===== src/rtl/pipeline_hazard_ctrl.sv =====
// Pipeline hazard controller: D-cache miss stall with timeout, branch flush and load-use stall.
// Optional performance counters are compiled in when HAZARD_PERF_CNT_EN is defined.
module pipeline_hazard_ctrl #(
   parameter int unsigned MISS_TIMEOUT = 256,
   parameter int unsigned REG_WIDTH    = 5
) (
   input  logic                 clk,
   input  logic                 rst_n,
   input  logic                 valid_d,
   input  logic [REG_WIDTH-1:0] rs1_d,
   input  logic [REG_WIDTH-1:0] rs2_d,
   input  logic                 valid_e,
   input  logic [REG_WIDTH-1:0] rd_e,
   input  logic                 mem_read_e,
   input  logic                 branch_taken_e,
   input  logic                 valid_m,
   input  logic                 mem_req_m,
   input  logic                 cache_ready_m,
   output logic                 pc_en,
   output logic                 fd_en,
   output logic                 de_en,
   output logic                 em_en,
   output logic                 mw_en,
   output logic                 fd_flush_n,
   output logic                 de_flush_n,
   output logic                 em_flush_n,
   output logic                 mw_flush_n,
`ifdef HAZARD_PERF_CNT_EN
   output logic [31:0]          stall_cycles,
   output logic [31:0]          flush_count,
   output logic [31:0]          miss_count,
`endif
   output logic                 miss_err
);

   localparam int unsigned CntW = (MISS_TIMEOUT > 1) ? $clog2(MISS_TIMEOUT) : 1;
   localparam logic [CntW-1:0] CntLast = CntW'(MISS_TIMEOUT - 1);

   typedef enum logic [1:0] {StRun, StMiss, StErr} state_e;

   state_e          state_q, state_d;
   logic [CntW-1:0] cnt_q, cnt_d;

   logic miss_now;
   logic load_use;
   logic branch;
   logic branch_flush;
   logic run_to_miss;

   assign miss_now = valid_m & mem_req_m & ~cache_ready_m;
   assign branch   = valid_e & branch_taken_e;
   assign load_use = valid_e & mem_read_e & (rd_e != '0) & valid_d &
                     ((rd_e == rs1_d) | (rd_e == rs2_d));

   // State and miss-cycle counter register
   always_ff @(posedge clk) begin
      if (!rst_n) begin
         state_q <= StRun;
         cnt_q   <= '0;
      end else begin
         state_q <= state_d;
         cnt_q   <= cnt_d;
      end
   end

   // Next-state and stall/flush decode; priority is ERR > miss > branch > load-use
   always_comb begin
      state_d      = state_q;
      cnt_d        = cnt_q;
      pc_en        = 1'b1;
      fd_en        = 1'b1;
      de_en        = 1'b1;
      em_en        = 1'b1;
      mw_en        = 1'b1;
      fd_flush_n   = 1'b1;
      de_flush_n   = 1'b1;
      em_flush_n   = 1'b1;
      mw_flush_n   = 1'b1;
      miss_err     = 1'b0;
      branch_flush = 1'b0;
      run_to_miss  = 1'b0;
      if (!rst_n) begin
         pc_en      = 1'b0;
         fd_en      = 1'b0;
         de_en      = 1'b0;
         em_en      = 1'b0;
         mw_en      = 1'b0;
         fd_flush_n = 1'b0;
         de_flush_n = 1'b0;
         em_flush_n = 1'b0;
         mw_flush_n = 1'b0;
      end else begin
         unique case (state_q)
            StRun: begin
               if (miss_now) begin
                  pc_en       = 1'b0;
                  fd_en       = 1'b0;
                  de_en       = 1'b0;
                  em_en       = 1'b0;
                  mw_en       = 1'b0;
                  mw_flush_n  = 1'b0;
                  state_d     = StMiss;
                  cnt_d       = '0;
                  run_to_miss = 1'b1;
               end else if (branch) begin
                  // Wrong-path D instruction is flushed, so any load-use on it is moot
                  fd_flush_n   = 1'b0;
                  de_flush_n   = 1'b0;
                  branch_flush = 1'b1;
               end else if (load_use) begin
                  pc_en      = 1'b0;
                  fd_en      = 1'b0;
                  de_flush_n = 1'b0;
               end
            end
            StMiss: begin
               if (cache_ready_m) begin
                  // Release cycle: everything advances; a frozen branch is seen next RUN cycle
                  state_d = StRun;
                  cnt_d   = '0;
               end else begin
                  pc_en      = 1'b0;
                  fd_en      = 1'b0;
                  de_en      = 1'b0;
                  em_en      = 1'b0;
                  mw_en      = 1'b0;
                  mw_flush_n = 1'b0;
                  if (cnt_q == CntLast) begin
                     state_d = StErr;
                  end else begin
                     cnt_d = cnt_q + 1'b1;
                  end
               end
            end
            StErr: begin
               pc_en      = 1'b0;
               fd_en      = 1'b0;
               de_en      = 1'b0;
               em_en      = 1'b0;
               mw_en      = 1'b0;
               fd_flush_n = 1'b0;
               de_flush_n = 1'b0;
               em_flush_n = 1'b0;
               mw_flush_n = 1'b0;
               miss_err   = 1'b1;
            end
            default: begin
               state_d = StRun;
               cnt_d   = '0;
            end
         endcase
      end
   end

`ifdef HAZARD_PERF_CNT_EN
   logic [31:0] stall_cycles_q, flush_count_q, miss_count_q;

   // Free-running wrap-around performance counters
   always_ff @(posedge clk) begin
      if (!rst_n) begin
         stall_cycles_q <= '0;
         flush_count_q  <= '0;
         miss_count_q   <= '0;
      end else begin
         if (!pc_en && (state_q != StErr)) stall_cycles_q <= stall_cycles_q + 32'd1;
         if (branch_flush)                 flush_count_q  <= flush_count_q + 32'd1;
         if (run_to_miss)                  miss_count_q   <= miss_count_q + 32'd1;
      end
   end

   assign stall_cycles = stall_cycles_q;
   assign flush_count  = flush_count_q;
   assign miss_count   = miss_count_q;
`else
   logic unused_flags;
   assign unused_flags = branch_flush ^ run_to_miss;
`endif

endmodule


===== config.mk =====
export PLATFORM = asap7
export DESIGN_NAME = pipeline_hazard_ctrl
export DESIGN_NICKNAME = d
export VERILOG_FILES = /design/src/rtl/pipeline_hazard_ctrl.sv
export SDC_FILE = /design/constraint.sdc
export NUM_CORES = 1
export LEC_CHECK = 0
export ABC_AREA = 1
export BUFFER_PORTS_ARGS = -buffer_cell BUFx2_ASAP7_75t_R
export CAP_MARGIN = 10
export CELL_PAD_IN_SITES_DETAIL_PLACEMENT = 0
export CELL_PAD_IN_SITES_GLOBAL_PLACEMENT = 1
export CORE_MARGIN = 0.5
export CORE_UTILIZATION = 38
export CORNER = WC
export DETAILED_ROUTE_END_ITERATION = 7
export PLACE_DENSITY = 0.78
export SLEW_MARGIN = 20
export SYNTH_ARGS = -nofsm -noshare
export SYNTH_HDL_FRONTEND = slang
export SYNTH_SLANG_ARGS = --single-unit

===== constraint.sdc =====
# times in ps, capacitances in fF
create_clock -name clk -period 455 [get_ports clk]
set_input_delay 45.5 -clock clk [delete_from_list [all_inputs] [get_ports clk]]
set_output_delay 45.5 -clock clk [all_outputs]
set_load 5 [all_outputs]

## Yosys cells after proc, flatten, opt, wreduce, memory -nomap -nowiden

Cells that the tools add are included.

- Multiplexer cells: 29
- Reduce and logical (&&, ||, !) cells: 4
- Equality and inequality tests: 8
- Bitwise logic cells: 10
- Add/subtract/negate cells: 1

Operator list:

| kind | count |
|---|---|
| two-way mux 8 bit | 3 |
| case mux 8 bit (3 select lines) | 1 |
| two-way mux 1 bit | 17 |
| equality test 5 bit | 2 |
| adder 8 x 1 -> 8 bit (second input constant) | 1 |
| equality test 8 bit (second input constant) | 1 |
| bitwise AND 1 bit | 7 |
| two-way mux 2 bit | 3 |
| != test 3 bit (second input constant) | 2 |
| case mux 1 bit (3 select lines) | 2 |
| case mux 2 bit (3 select lines) | 1 |
| AND reduction 3 bit | 2 |
| nonzero test 5 bit | 1 |
| case mux 1 bit (2 select lines) | 2 |
| equality test 2 x 1 -> 1 bit (second input constant) | 1 |
| equality test 2 bit (second input constant) | 1 |
| zero test 2 bit | 1 |
| != test 2 bit (second input constant) | 1 |
| inverter 1 bit | 2 |
| OR 1 bit | 1 |

- Register bits after elaboration: 10
- Input port bits: 24
- Output and inout bits: 10

## Logic depth before layout (Yosys ltp)

Gate-level depths: netlist of the first run.

- Depth in word-level cells: 9
- Mapped depth: 7
- Depth with buffers taken out: 7

## Worst setup path before layout of the first run

OpenSTA, ideal clock, no wires.

- Path kind: reg2out
- Start point: register state_q[1]
- End point: output port de_flush_n
- Arrival time: 329.1 ps
- Path buffers: 0
- Required time: 409.5 ps
- Stages on the path, launching flop included: 7
- Slack: 80.4 ps
- Cells stage by stage: DFFHQNx1 -> INVx1 -> NAND2x1 -> AND2x2 -> OA21x2 -> INVx1 -> AOI21x1

- Word-level cells in the longest chain between the ends: 3
- Elaborated cells between the ends (all ways): 4
- Those cells by class: eq/ne (1); mux (2); reduce/logical (1)

RTL lines:

| item | line | RTL |
|---|---|---|
| start: declaration | 41 | `state_e state_q, state_d;` |
| start signal: assignment | 58 | `state_q <= StRun;` |
| start signal: assignment | 61 | `state_q <= state_d;` |
| equality test 2 bit / zero test 2 bit (equally long branches) | 93 | `unique case (state_q)` |
| case mux 1 bit (2 select lines) (*) | 93 |  |
| two-way mux 1 bit (*) | 82 | `if (!rst_n) begin` |
| end: declaration | 25 | `output logic de_flush_n,` |

Mark *: on every way between the ends. The rest lies on a longest branch, timed or not.

## Final worst setup path of the first run

Same ends and word-level chain as after synthesis.

==> results of run 1 <==
registers in the layout, indices dropped and copies added (netlist names):
signal,count
cnt_q,8
state_q,2
critical path, stage by stage (launching register included):
cell and delay [ps]:
DFFHQNx1 104, INVx1 36, NAND2x1 31, AND2x2 39
OA21x2 33, INVx1 14, AOI21x1 17, BUFx2 43
stage by stage:
stage / instance area [sq um] / power [W]
6_report: 16.9 / 0.0000572
5_1_grt: 16.9 / 0.0000588
4_1_cts: 16.9 / 0.0000575
3_5_place_dp: 16.5 / 0.0000419
3_3_place_gp: 16.5 / 0.0000418
2_1_floorplan: 13.2 / 0.0000368
power by group through the flow:
stage               clock network, W  registers (W)  logic (W)
floorplan                          0      0.0000221  0.0000147
global placement                   0      0.0000221  0.0000197
detailed placement                 0      0.0000221  0.0000197
CTS                        0.0000164      0.0000213  0.0000198
global route               0.0000171      0.0000213  0.0000204
finish                     0.0000163      0.0000213  0.0000196
metal layers:
| metal | share of wire | routed length (um) |
|---|---|---|
| M7 | 0 | 0 |
| M6 | 0 | 0 |
| M5 | 0.045 | 10 |
| M4 | 0.086 | 19 |
| M3 | 0.47 | 103 |
| M2 | 0.40 | 88 |
cells in the mapped netlist:
library cell,n
NOR2x2,3
OAI21x1,11
OA21x2,2
INVx2,2
NAND3x2,1
XNOR2x2,4
OR5x1,1
AND2x4,1
INVx1,20
AO21x2,1
XOR2x2,7
OR3x1,2
OR4x1,2
NOR2x1,5
AOI21x1,11
NOR3x2,1
NAND3x1,2
AOI211x1,1
AO21x1,3
BUFx2,4
AND2x2,5
AND3x1,3
NAND2x1,9
DFFHQNx1,10
logic make-up (layout without fill, tap and decap cells):
| logic type | count (synthesis) | count (layout) | synth area share |
|---|---|---|---|
| AND/OR/NAND/NOR | 35 | 35 | 0.296 |
| XOR/XNOR | 11 | 11 | 0.134 |
| buffers and inverters | 26 | 59 | 0.0973 |
| AO/OA/AOI/OAI | 29 | 29 | 0.251 |
| flip-flops | 10 | 10 | 0.221 |
worst max path at each step:
| stage | slack (ps) | from | depth (start not counted) | end |
|---|---|---|---|---|
| floorplan | 80 | state_q[1]$_SDFFE_PN0P_ | 6 | de_flush_n |
| global placement | 88 | cnt_q[0]$_SDFFE_PN0P_ | 6 | cnt_q[0]$_SDFFE_PN0P_ |
| detailed placement | 82 | cnt_q[0]$_SDFFE_PN0P_ | 6 | cnt_q[0]$_SDFFE_PN0P_ |
| CTS | 30 | state_q[1]$_SDFFE_PN0P_ | 7 | de_flush_n |
| global route | 18 | state_q[1]$_SDFFE_PN0P_ | 7 | de_flush_n |
| finish | 30 | state_q[1]$_SDFFE_PN0P_ | 7 | de_flush_n |
final cells by class:
cell class	instances	area, sq um
multi-input cells	75	8.98
flip-flops and latches	10	2.92
inverters	22	0.991
fillers	187	16.2
repair buffers	33	2.41
well taps	42	1.22
clock buffers	4	0.335
==> impl_metrics.py, run 1 <==
metrics = {
    "clocking": {
        "postCtsSetupBuffers": 0,
        "cts.repair.resized": 0,
        "cts_hold_buf": 0,
        "clock_path_buffers": 2,
        "clock_latency_ps": 60,
        "htree_levels": 1,
        "path_clk_slew_ps": 34,
        "cts_tree": "done",
        "clock-root-buffer": "BUFx2",
        "cts_made_buffers": 3,
        "cts.sink_count": 10,
    },
    "run": {
        "cap_violations": 0,
    },
    "logic_synthesis": {
        "yosysWarnings": 1,
        "synth_top_area_share": 0.221,
        "synth_cell_type_count": 24,
        "ys_top_cells_by_area": "DFFHQNx1, AOI21x1, OAI21x1, XOR2x2, INVx1",
        "avgSynthCellArea_sq_um": 0.119,
        "netlist_area_sq_um": 13.2,
        "synth_seq_cells": 10,
        "synthCells": 111,
        "seq_area_frac_synth": 0.221,
        "synth_nets": 135,
        "yosysTopAreaCell": "DFFHQNx1",
    },
    "timing": {
        "setup_viol": 0,
        "final-max-slew-violation-count": 0,
        "finalCritPeriodShare": 0.934,
        "fin_setup_tns_ps": 0,
        "slew_headroom": 0.692,
        "finalWorstSetupSlack_ps": 30.1,
        "holdWs_ps": 34.1,
        "grt_setup_unrepaired": "no",
        "finalHoldViolations": 0,
        "fmax_ghz": 2.35,
        "min_period_ps": 425,
        "clock_skew_ps": 3.82,
        "worst_pin_slew_ps": 98.7,
    },
    "power": {
        "internal_power_w": 0.0000383,
        "p_per_area_nw_per_um2": 3400,
        "pwr-share-clk": 0.284,
        "switchingPower_w": 0.0000188,
        "switching_share": 0.328,
        "cellLeakagePower_nw": 171,
        "p_seq_frac": 0.373,
        "vdd_drop_max_mv": 1.67,
        "p_comb_frac": 0.343,
    },
    "critical_path": {
        "critical_path_class": "register to primary output",
        "required_ps": 410,
        "r2r_cells": 6,
        "crit_path_end_kind": "primary output",
        "cp.arrival_ps": 379,
        "reg2reg_setup_slack_ps": 81,
        "path_max_fanout": 5,
        "rr_startpoint": "cnt_q[1]$_SDFFE_PN0P_",
        "startpoint_type": "register",
        "timing.rr.end": "cnt_q[0]$_SDFFE_PN0P_",
    },
    "floorplanning": {
        "die_h_um": 6.89,
        "num_io_pins": 34,
        "start_util": 0.399,
        "die_w_um": 6.89,
        "dieArea_sq_um": 47.5,
        "core-area_sq_um": 33.1,
        "fp-row-count": 21,
    },
    "global_route": {
        "grt_pass1_wl_um": 382,
        "grt_use_m2": 0.128,
        "grt_max_degree": 8,
        "busiest_layer": "M2",
        "grt_use_m3": 0.120,
        "m4_usage": 0.0225,
        "gr-total-overflow": 0,
        "grt_pass1_vias": 961,
        "grt_use_total": 0.0609,
    },
    "min_path": {
        "hp-start": "rst_n",
        "whs_path_depth": 3,
        "hold_class": "primary input to register",
        "hold_end": "cnt_q[1]$_SDFFE_PN0P_",
    },
    "detailed_routing": {
        "totalWireLength_um": 221,
        "drtIter0Drc": 1,
        "wl_per_cell_um": 1.19,
        "drt_first_pass_iters": 2,
        "route.detailed.drc": 0,
        "ant_nets": 0,
        "vias_per_cell": 5.24,
        "vias": 975,
    },
    "finish": {
        "diodes": 0,
        "final_common_cell": "BUFx2",
        "drive_gt1_frac": 0.444,
        "area_delta_synth_final_pct": 27.9,
        "nets": 169,
        "utilization": 0.510,
        "final_cells": 186,
        "final_cell_mix": "BUFx2, INVx1, AOI21x1, OAI21x1, DFFHQNx1",
    },
    "outcome": {
        "status": "finished clean",
    },
    "place": {
        "place_ws_ps": 81.7,
        "io_buffers": 33,
        "dp_hpwl_um": 193,
        "dp.cells": 182,
        "gp_congestion": 0.480,
    },
}
(Power assumes the default switching activity.)
==> inputs of run 2 (changes only) <==
--- a/config.mk
+++ b/config.mk
@@ -15,6 +15,7 @@
 export CORNER = WC
 export DETAILED_ROUTE_END_ITERATION = 7
 export PLACE_DENSITY = 0.78
+export RECOVER_POWER = 25
 export SLEW_MARGIN = 20
 export SYNTH_ARGS = -nofsm -noshare
 export SYNTH_HDL_FRONTEND = slang
==> run 2 against run 1 <==
- non-clock buffer count did not move
- wire length up 0.45%
- utilization is 0.40 points lower
- largest cell class unchanged
- highest routed layer unchanged
==> impl_metrics.py, run 2 (same netlist as run 1, synthesis figures left out) <==
metrics = {
    "outcome": {
        "status": "finished clean",
    },
    "finish": {
        "nets": 169,
        "diodes": 0,
        "final_cell_mix": "BUFx2, INVx1, AOI21x1, OAI21x1, DFFHQNx1",
        "top_regs": "cnt_q x8, state_q x2",
        "utilization": 0.506,
        "stdcell_area_sq_um": 16.7,
        "drive_gt1_frac": 0.431,
        "final_common_cell": "BUFx2",
        "regMostFlops": "cnt_q",
        "largest_register_ffs": 8,
        "final_cells": 186,
        "area_delta_synth_final_pct": 26.9,
    },
    "floorplanning": {
        "core-area_sq_um": 33.1,
        "start_util": 0.399,
        "die_w_um": 6.89,
        "num_io_pins": 34,
        "dieArea_sq_um": 47.5,
        "die_h_um": 6.89,
        "fp-row-count": 21,
    },
    "place": {
        "dp_hpwl_um": 193,
        "dp.cells": 182,
        "placed_area_sq_um": 16.5,
        "place_ws_ps": 81.7,
        "io_buffers": 33,
        "gp_congestion": 0.480,
    },
    "power": {
        "p_per_area_nw_per_um2": 3400,
        "p_comb_frac": 0.341,
        "p_seq_frac": 0.374,
        "pwr-share-clk": 0.285,
        "cellLeakagePower_nw": 169,
        "internal_power_w": 0.0000382,
        "vdd_drop_max_mv": 1.65,
        "switching_share": 0.326,
        "switchingPower_w": 0.0000185,
    },
    "min_path": {
        "whs_path_depth": 3,
        "hold_end": "cnt_q[1]$_SDFFE_PN0P_",
        "hold_class": "primary input to register",
        "hp-start": "rst_n",
    },
    "clocking": {
        "cts.repair.resized": 0,
        "cts_hold_buf": 0,
        "postCtsSetupBuffers": 0,
        "path_clk_slew_ps": 34,
        "clock-root-buffer": "BUFx2",
        "cts_tree": "done",
        "cts.sink_count": 10,
        "cts_made_buffers": 3,
        "clock_latency_ps": 60,
        "htree_levels": 1,
        "clock_path_buffers": 2,
    },
    "critical_path": {
        "required_ps": 410,
        "crit_chain": "INVx1 -> NAND2x1 -> AND2x2 -> OA21x2 -> INVx1 -> AOI21x1 -> BUFx2",
        "reg2reg_setup_slack_ps": 61,
        "rr_startpoint": "state_q[0]$_SDFFE_PN0P_",
        "crit_path_end_kind": "primary output",
        "r2r_cells": 7,
        "cp.arrival_ps": 379,
        "path_max_fanout": 5,
        "crit_path_frequent_cell": "INVx1",
        "critical_path_class": "register to primary output",
        "critical_path.top_delay_family": "flip-flops",
        "timing.rr.end": "cnt_q[7]$_SDFFE_PN0P_",
        "crit_slowest_cell": "DFFHQNx1",
        "cpPeakStageDelay_ps": 104,
        "startpoint_type": "register",
        "worst-path-buf-inv": 3,
    },
    "global_route": {
        "grt_pass1_wl_um": 382,
        "grt_use_total": 0.0609,
        "grt_max_degree": 8,
        "gr-total-overflow": 0,
        "grt_pass1_vias": 961,
    },
    "detailed_routing": {
        "drt_first_pass_iters": 2,
        "route.detailed.drc": 0,
        "wl_per_cell_um": 1.19,
        "drtIter0Drc": 4,
        "vias": 970,
        "ant_nets": 0,
        "vias_per_cell": 5.22,
        "totalWireLength_um": 222,
    },
    "timing": {
        "grt_setup_unrepaired": "no",
        "final-max-slew-violation-count": 0,
        "finalWorstSetupSlack_ps": 30.5,
        "worst_pin_slew_ps": 103,
        "finalCritPeriodShare": 0.933,
        "fin_setup_tns_ps": 0,
        "clock_skew_ps": 3.53,
        "setup_viol": 0,
        "finalHoldViolations": 0,
        "min_period_ps": 424,
        "slew_headroom": 0.678,
        "fmax_ghz": 2.36,
    },
    "run": {
        "cap_violations": 0,
    },
}
## run 2: cell types whose count changed in the layout (fill, tap and decap cells not counted)
| cell | before | now |
|---|---|---|
| INVx1 | 20 | 21 |
| NOR2x2 | 3 | 2 |
| AND2x2 | 5 | 6 |
| INVx2 | 2 | 1 |
| AND2x4 | 1 | 0 |
| NOR2x1 | 5 | 6 |
## run 2: power by group through the flow
stage | Combinational (W) | Sequential (W) | Clock [W]
CTS | 0.0000198 | 0.0000213 | 0.0000164
global route | 0.0000202 | 0.0000213 | 0.0000171
finish | 0.0000194 | 0.0000213 | 0.0000162
floorplan | 0.0000147 | 0.0000221 | 0
detailed placement | 0.0000197 | 0.0000221 | 0
global placement | 0.0000197 | 0.0000221 | 0
## run 2: cell type report
| class | count | area, sq um |
|---|---|---|
| clock buffer | 4 | 0.335 |
| fill | 187 | 16.3 |
| inverter | 22 | 0.977 |
| multi-input combinational | 75 | 8.86 |
| sequential | 10 | 2.92 |
| tap | 42 | 1.22 |
| timing repair buffer | 33 | 2.41 |
## run 2: how the worst max path moves through the flow
stage	slack [ps]	cells past startpoint	from	to
after floorplan	80	6	state_q[1]$_SDFFE_PN0P_	de_flush_n
after global placement	88	6	cnt_q[0]$_SDFFE_PN0P_	cnt_q[0]$_SDFFE_PN0P_
after detailed placement	82	6	cnt_q[0]$_SDFFE_PN0P_	cnt_q[0]$_SDFFE_PN0P_
after CTS	30	7	state_q[1]$_SDFFE_PN0P_	de_flush_n
after global routing	18	7	state_q[1]$_SDFFE_PN0P_	de_flush_n
final	31	7	state_q[1]$_SDFFE_PN0P_	de_flush_n
## run 2: worst reg2reg max path: stages (launching register included)
cell and delay (ps):
DFFHQNx1 103, INVx1 44, AND3x1 45, INVx1 21, NAND2x1 34, AND2x2 63
INVx1 42, AOI21x1 25
## run 2: stage by stage
step / hold WS (ps) / total power [W]
2_1_floorplan: 67.2 / 0.0000368
3_3_place_gp: 86.2 / 0.0000418
3_5_place_dp: 87.0 / 0.0000419
4_1_cts: 34.0 / 0.0000575
5_1_grt: 33.6 / 0.0000585
6_report: 31.9 / 0.0000569
## run 2: metal layers
layer | track usage | wire length, um | vias to the layer above
M1 | - | - | 416
M4 | 0.0225 | 18 | 18
M5 | 0.0288 | 10 | 0
M2 | 0.128 | 88 | 486
M6 | 0 | 0 | 0
M7 | 0 | 0 | -
M3 | 0.120 | 103 | 50
==> inputs of run 3 (changes only) <==
--- a/config.mk
+++ b/config.mk
@@ -6,7 +6,7 @@
 export NUM_CORES = 1
 export LEC_CHECK = 0
 export ABC_AREA = 1
-export BUFFER_PORTS_ARGS = -buffer_cell BUFx2_ASAP7_75t_R
+export BUFFER_PORTS_ARGS = -buffer_cell BUFx3_ASAP7_75t_R
 export CAP_MARGIN = 10
 export CELL_PAD_IN_SITES_DETAIL_PLACEMENT = 0
 export CELL_PAD_IN_SITES_GLOBAL_PLACEMENT = 1
==> run 3 against run 2 <==
- first-iteration DRC count grew 75%
- critical path depth unchanged
- clock skew shrank 0.29 ps
- sequential power about the same
- non-clock buffer count stayed put
- register-to-register slack improved by 14 ps
- critical path type unchanged
==> impl_metrics.py, run 3 (same netlist as run 1, synthesis figures left out) <==
metrics = {
    "finish": {
        "diodes": 0,
        "regMostFlops": "cnt_q",
        "fill_cells": 189,
        "final_common_cell": "BUFx3",
        "area_delta_synth_final_pct": 29.5,
        "drive_gt1_frac": 0.434,
        "top_regs": "cnt_q x8, state_q x2",
        "largest_register_ffs": 8,
        "final_cell_mix": "BUFx3, INVx1, AOI21x1, OAI21x1, DFFHQNx1",
        "nets": 169,
    },
    "floorplanning": {
        "fp-row-count": 21,
        "die_w_um": 6.89,
        "num_io_pins": 34,
        "start_util": 0.399,
        "core-area_sq_um": 33.1,
        "die_h_um": 6.89,
        "dieArea_sq_um": 47.5,
    },
    "detailed_routing": {
        "vias": 964,
        "route.detailed.drc": 0,
        "vias_per_cell": 5.21,
        "totalWireLength_um": 217,
        "drtIter0Drc": 7,
        "wl_per_cell_um": 1.17,
        "drt_first_pass_iters": 2,
        "ant_nets": 0,
    },
    "clocking": {
        "postCtsSetupBuffers": 0,
        "cts_made_buffers": 3,
        "clock_path_buffers": 2,
        "cts.repair.resized": 0,
        "htree_levels": 1,
        "clock_latency_ps": 57,
        "cts_tree": "done",
        "clock-root-buffer": "BUFx2",
        "path_clk_slew_ps": 28,
        "cts_hold_buf": 0,
        "cts.sink_count": 10,
    },
    "place": {
        "place_ws_ps": 84.4,
        "dp_hpwl_um": 193,
        "io_buffers": 33,
        "gp_congestion": 0.485,
    },
    "timing": {
        "setup_viol": 0,
        "finalHoldViolations": 0,
        "worst_pin_slew_ps": 97.7,
        "clock_skew_ps": 3.23,
        "grt_setup_unrepaired": "no",
        "min_period_ps": 413,
        "fmax_ghz": 2.42,
        "holdWs_ps": 33.5,
        "final-max-slew-violation-count": 0,
        "finalCritPeriodShare": 0.908,
        "finalWorstSetupSlack_ps": 41.7,
        "fin_setup_tns_ps": 0,
        "slew_headroom": 0.695,
    },
    "power": {
        "total_power_w": 0.0000539,
        "cellLeakagePower_nw": 182,
        "vdd_drop_max_mv": 1.70,
        "p_per_area_nw_per_um2": 3160,
    },
    "min_path": {
        "hold_class": "primary input to register",
    },
    "global_route": {
        "grt_pass1_wl_um": 392,
        "grt_use_total": 0.0612,
        "gr-total-overflow": 0,
        "grt_pass1_vias": 944,
        "grt_max_degree": 8,
    },
    "critical_path": {
        "startpoint_type": "register",
        "critical_path_class": "register to primary output",
        "required_ps": 410,
        "crit_path_end_kind": "primary output",
        "cp.arrival_ps": 368,
        "path_max_fanout": 5,
    },
    "outcome": {
        "status": "finished clean",
    },
    "run": {
        "cap_violations": 0,
    },
}
[run 3: cell count changes in the layout (fill, tap and decap cells not counted), sizes merged]
cell / previous run / this run
BUF: 37 / 36
[run 3: cell type report]
cell class,instances,area [sq um],area share
multi-input cells,75,8.86,0.519
flip-flops and latches,10,2.92,0.171
repair buffers,33,2.86,0.167
well taps,42,1.22,0.0717
inverters,22,0.991,0.0581
clock buffers,3,0.219,0.0128
[run 3: final timing paths]
| check | depth (start not counted) | from | slack [ps] | to |
|---|---|---|---|---|
| worst min-delay path | 3 | rst_n | 34 | cnt_q[1]$_SDFFE_PN0P_ |
| worst max-delay path | 7 | state_q[1]$_SDFFE_PN0P_ | 42 | de_flush_n |
| worst max register to register | 7 | cnt_q[0]$_SDFFE_PN0P_ | 74 | cnt_q[5]$_SDFFE_PN0P_ |
| worst min register to register | 1 | cnt_q[3]$_SDFFE_PN0P_ | 86 | cnt_q[3]$_SDFFE_PN0P_ |
[run 3: where the power goes]
group / switching, W / internal, W / leakage, nW / total, W
clock: 0.00000636 / 0.00000527 / 2.83 / 0.0000116
sequential: 0.000000335 / 0.0000210 / 25.3 / 0.0000213
combinational: 0.0000104 / 0.0000103 / 154 / 0.0000209
total: 0.0000171 / 0.0000366 / 182 / 0.0000539
[run 3: per-layer routing]
metal | global-route usage | wire [um] | vias up
M5 | 0.0225 | 9 | 0
M6 | 0 | 0 | 0
M3 | 0.118 | 101 | 45
M2 | 0.143 | 91 | 487
M7 | 0 | 0 | -
M1 | - | - | 415
M4 | 0.0165 | 14 | 17
[run 3: worst max-delay path, stage by stage, from the launching register on]
cell      delay, ps
DFFHQNx1        100
INVx1            36
NAND2x1          31
AND2x2           39
OA21x2           34
INVx1            15
AOI21x1          18
BUFx3            37
[run 3: through the flow]
step | cell area [sq um] | std cells | util
finish | 17.1 | 185 | 0.516
global route | 17.1 | 185 | 0.516
CTS | 17.2 | 185 | 0.521
detailed placement | 17.0 | 182 | 0.514
global placement | 17.0 | 182 | 0.514
floorplan | 13.2 | 111 | -
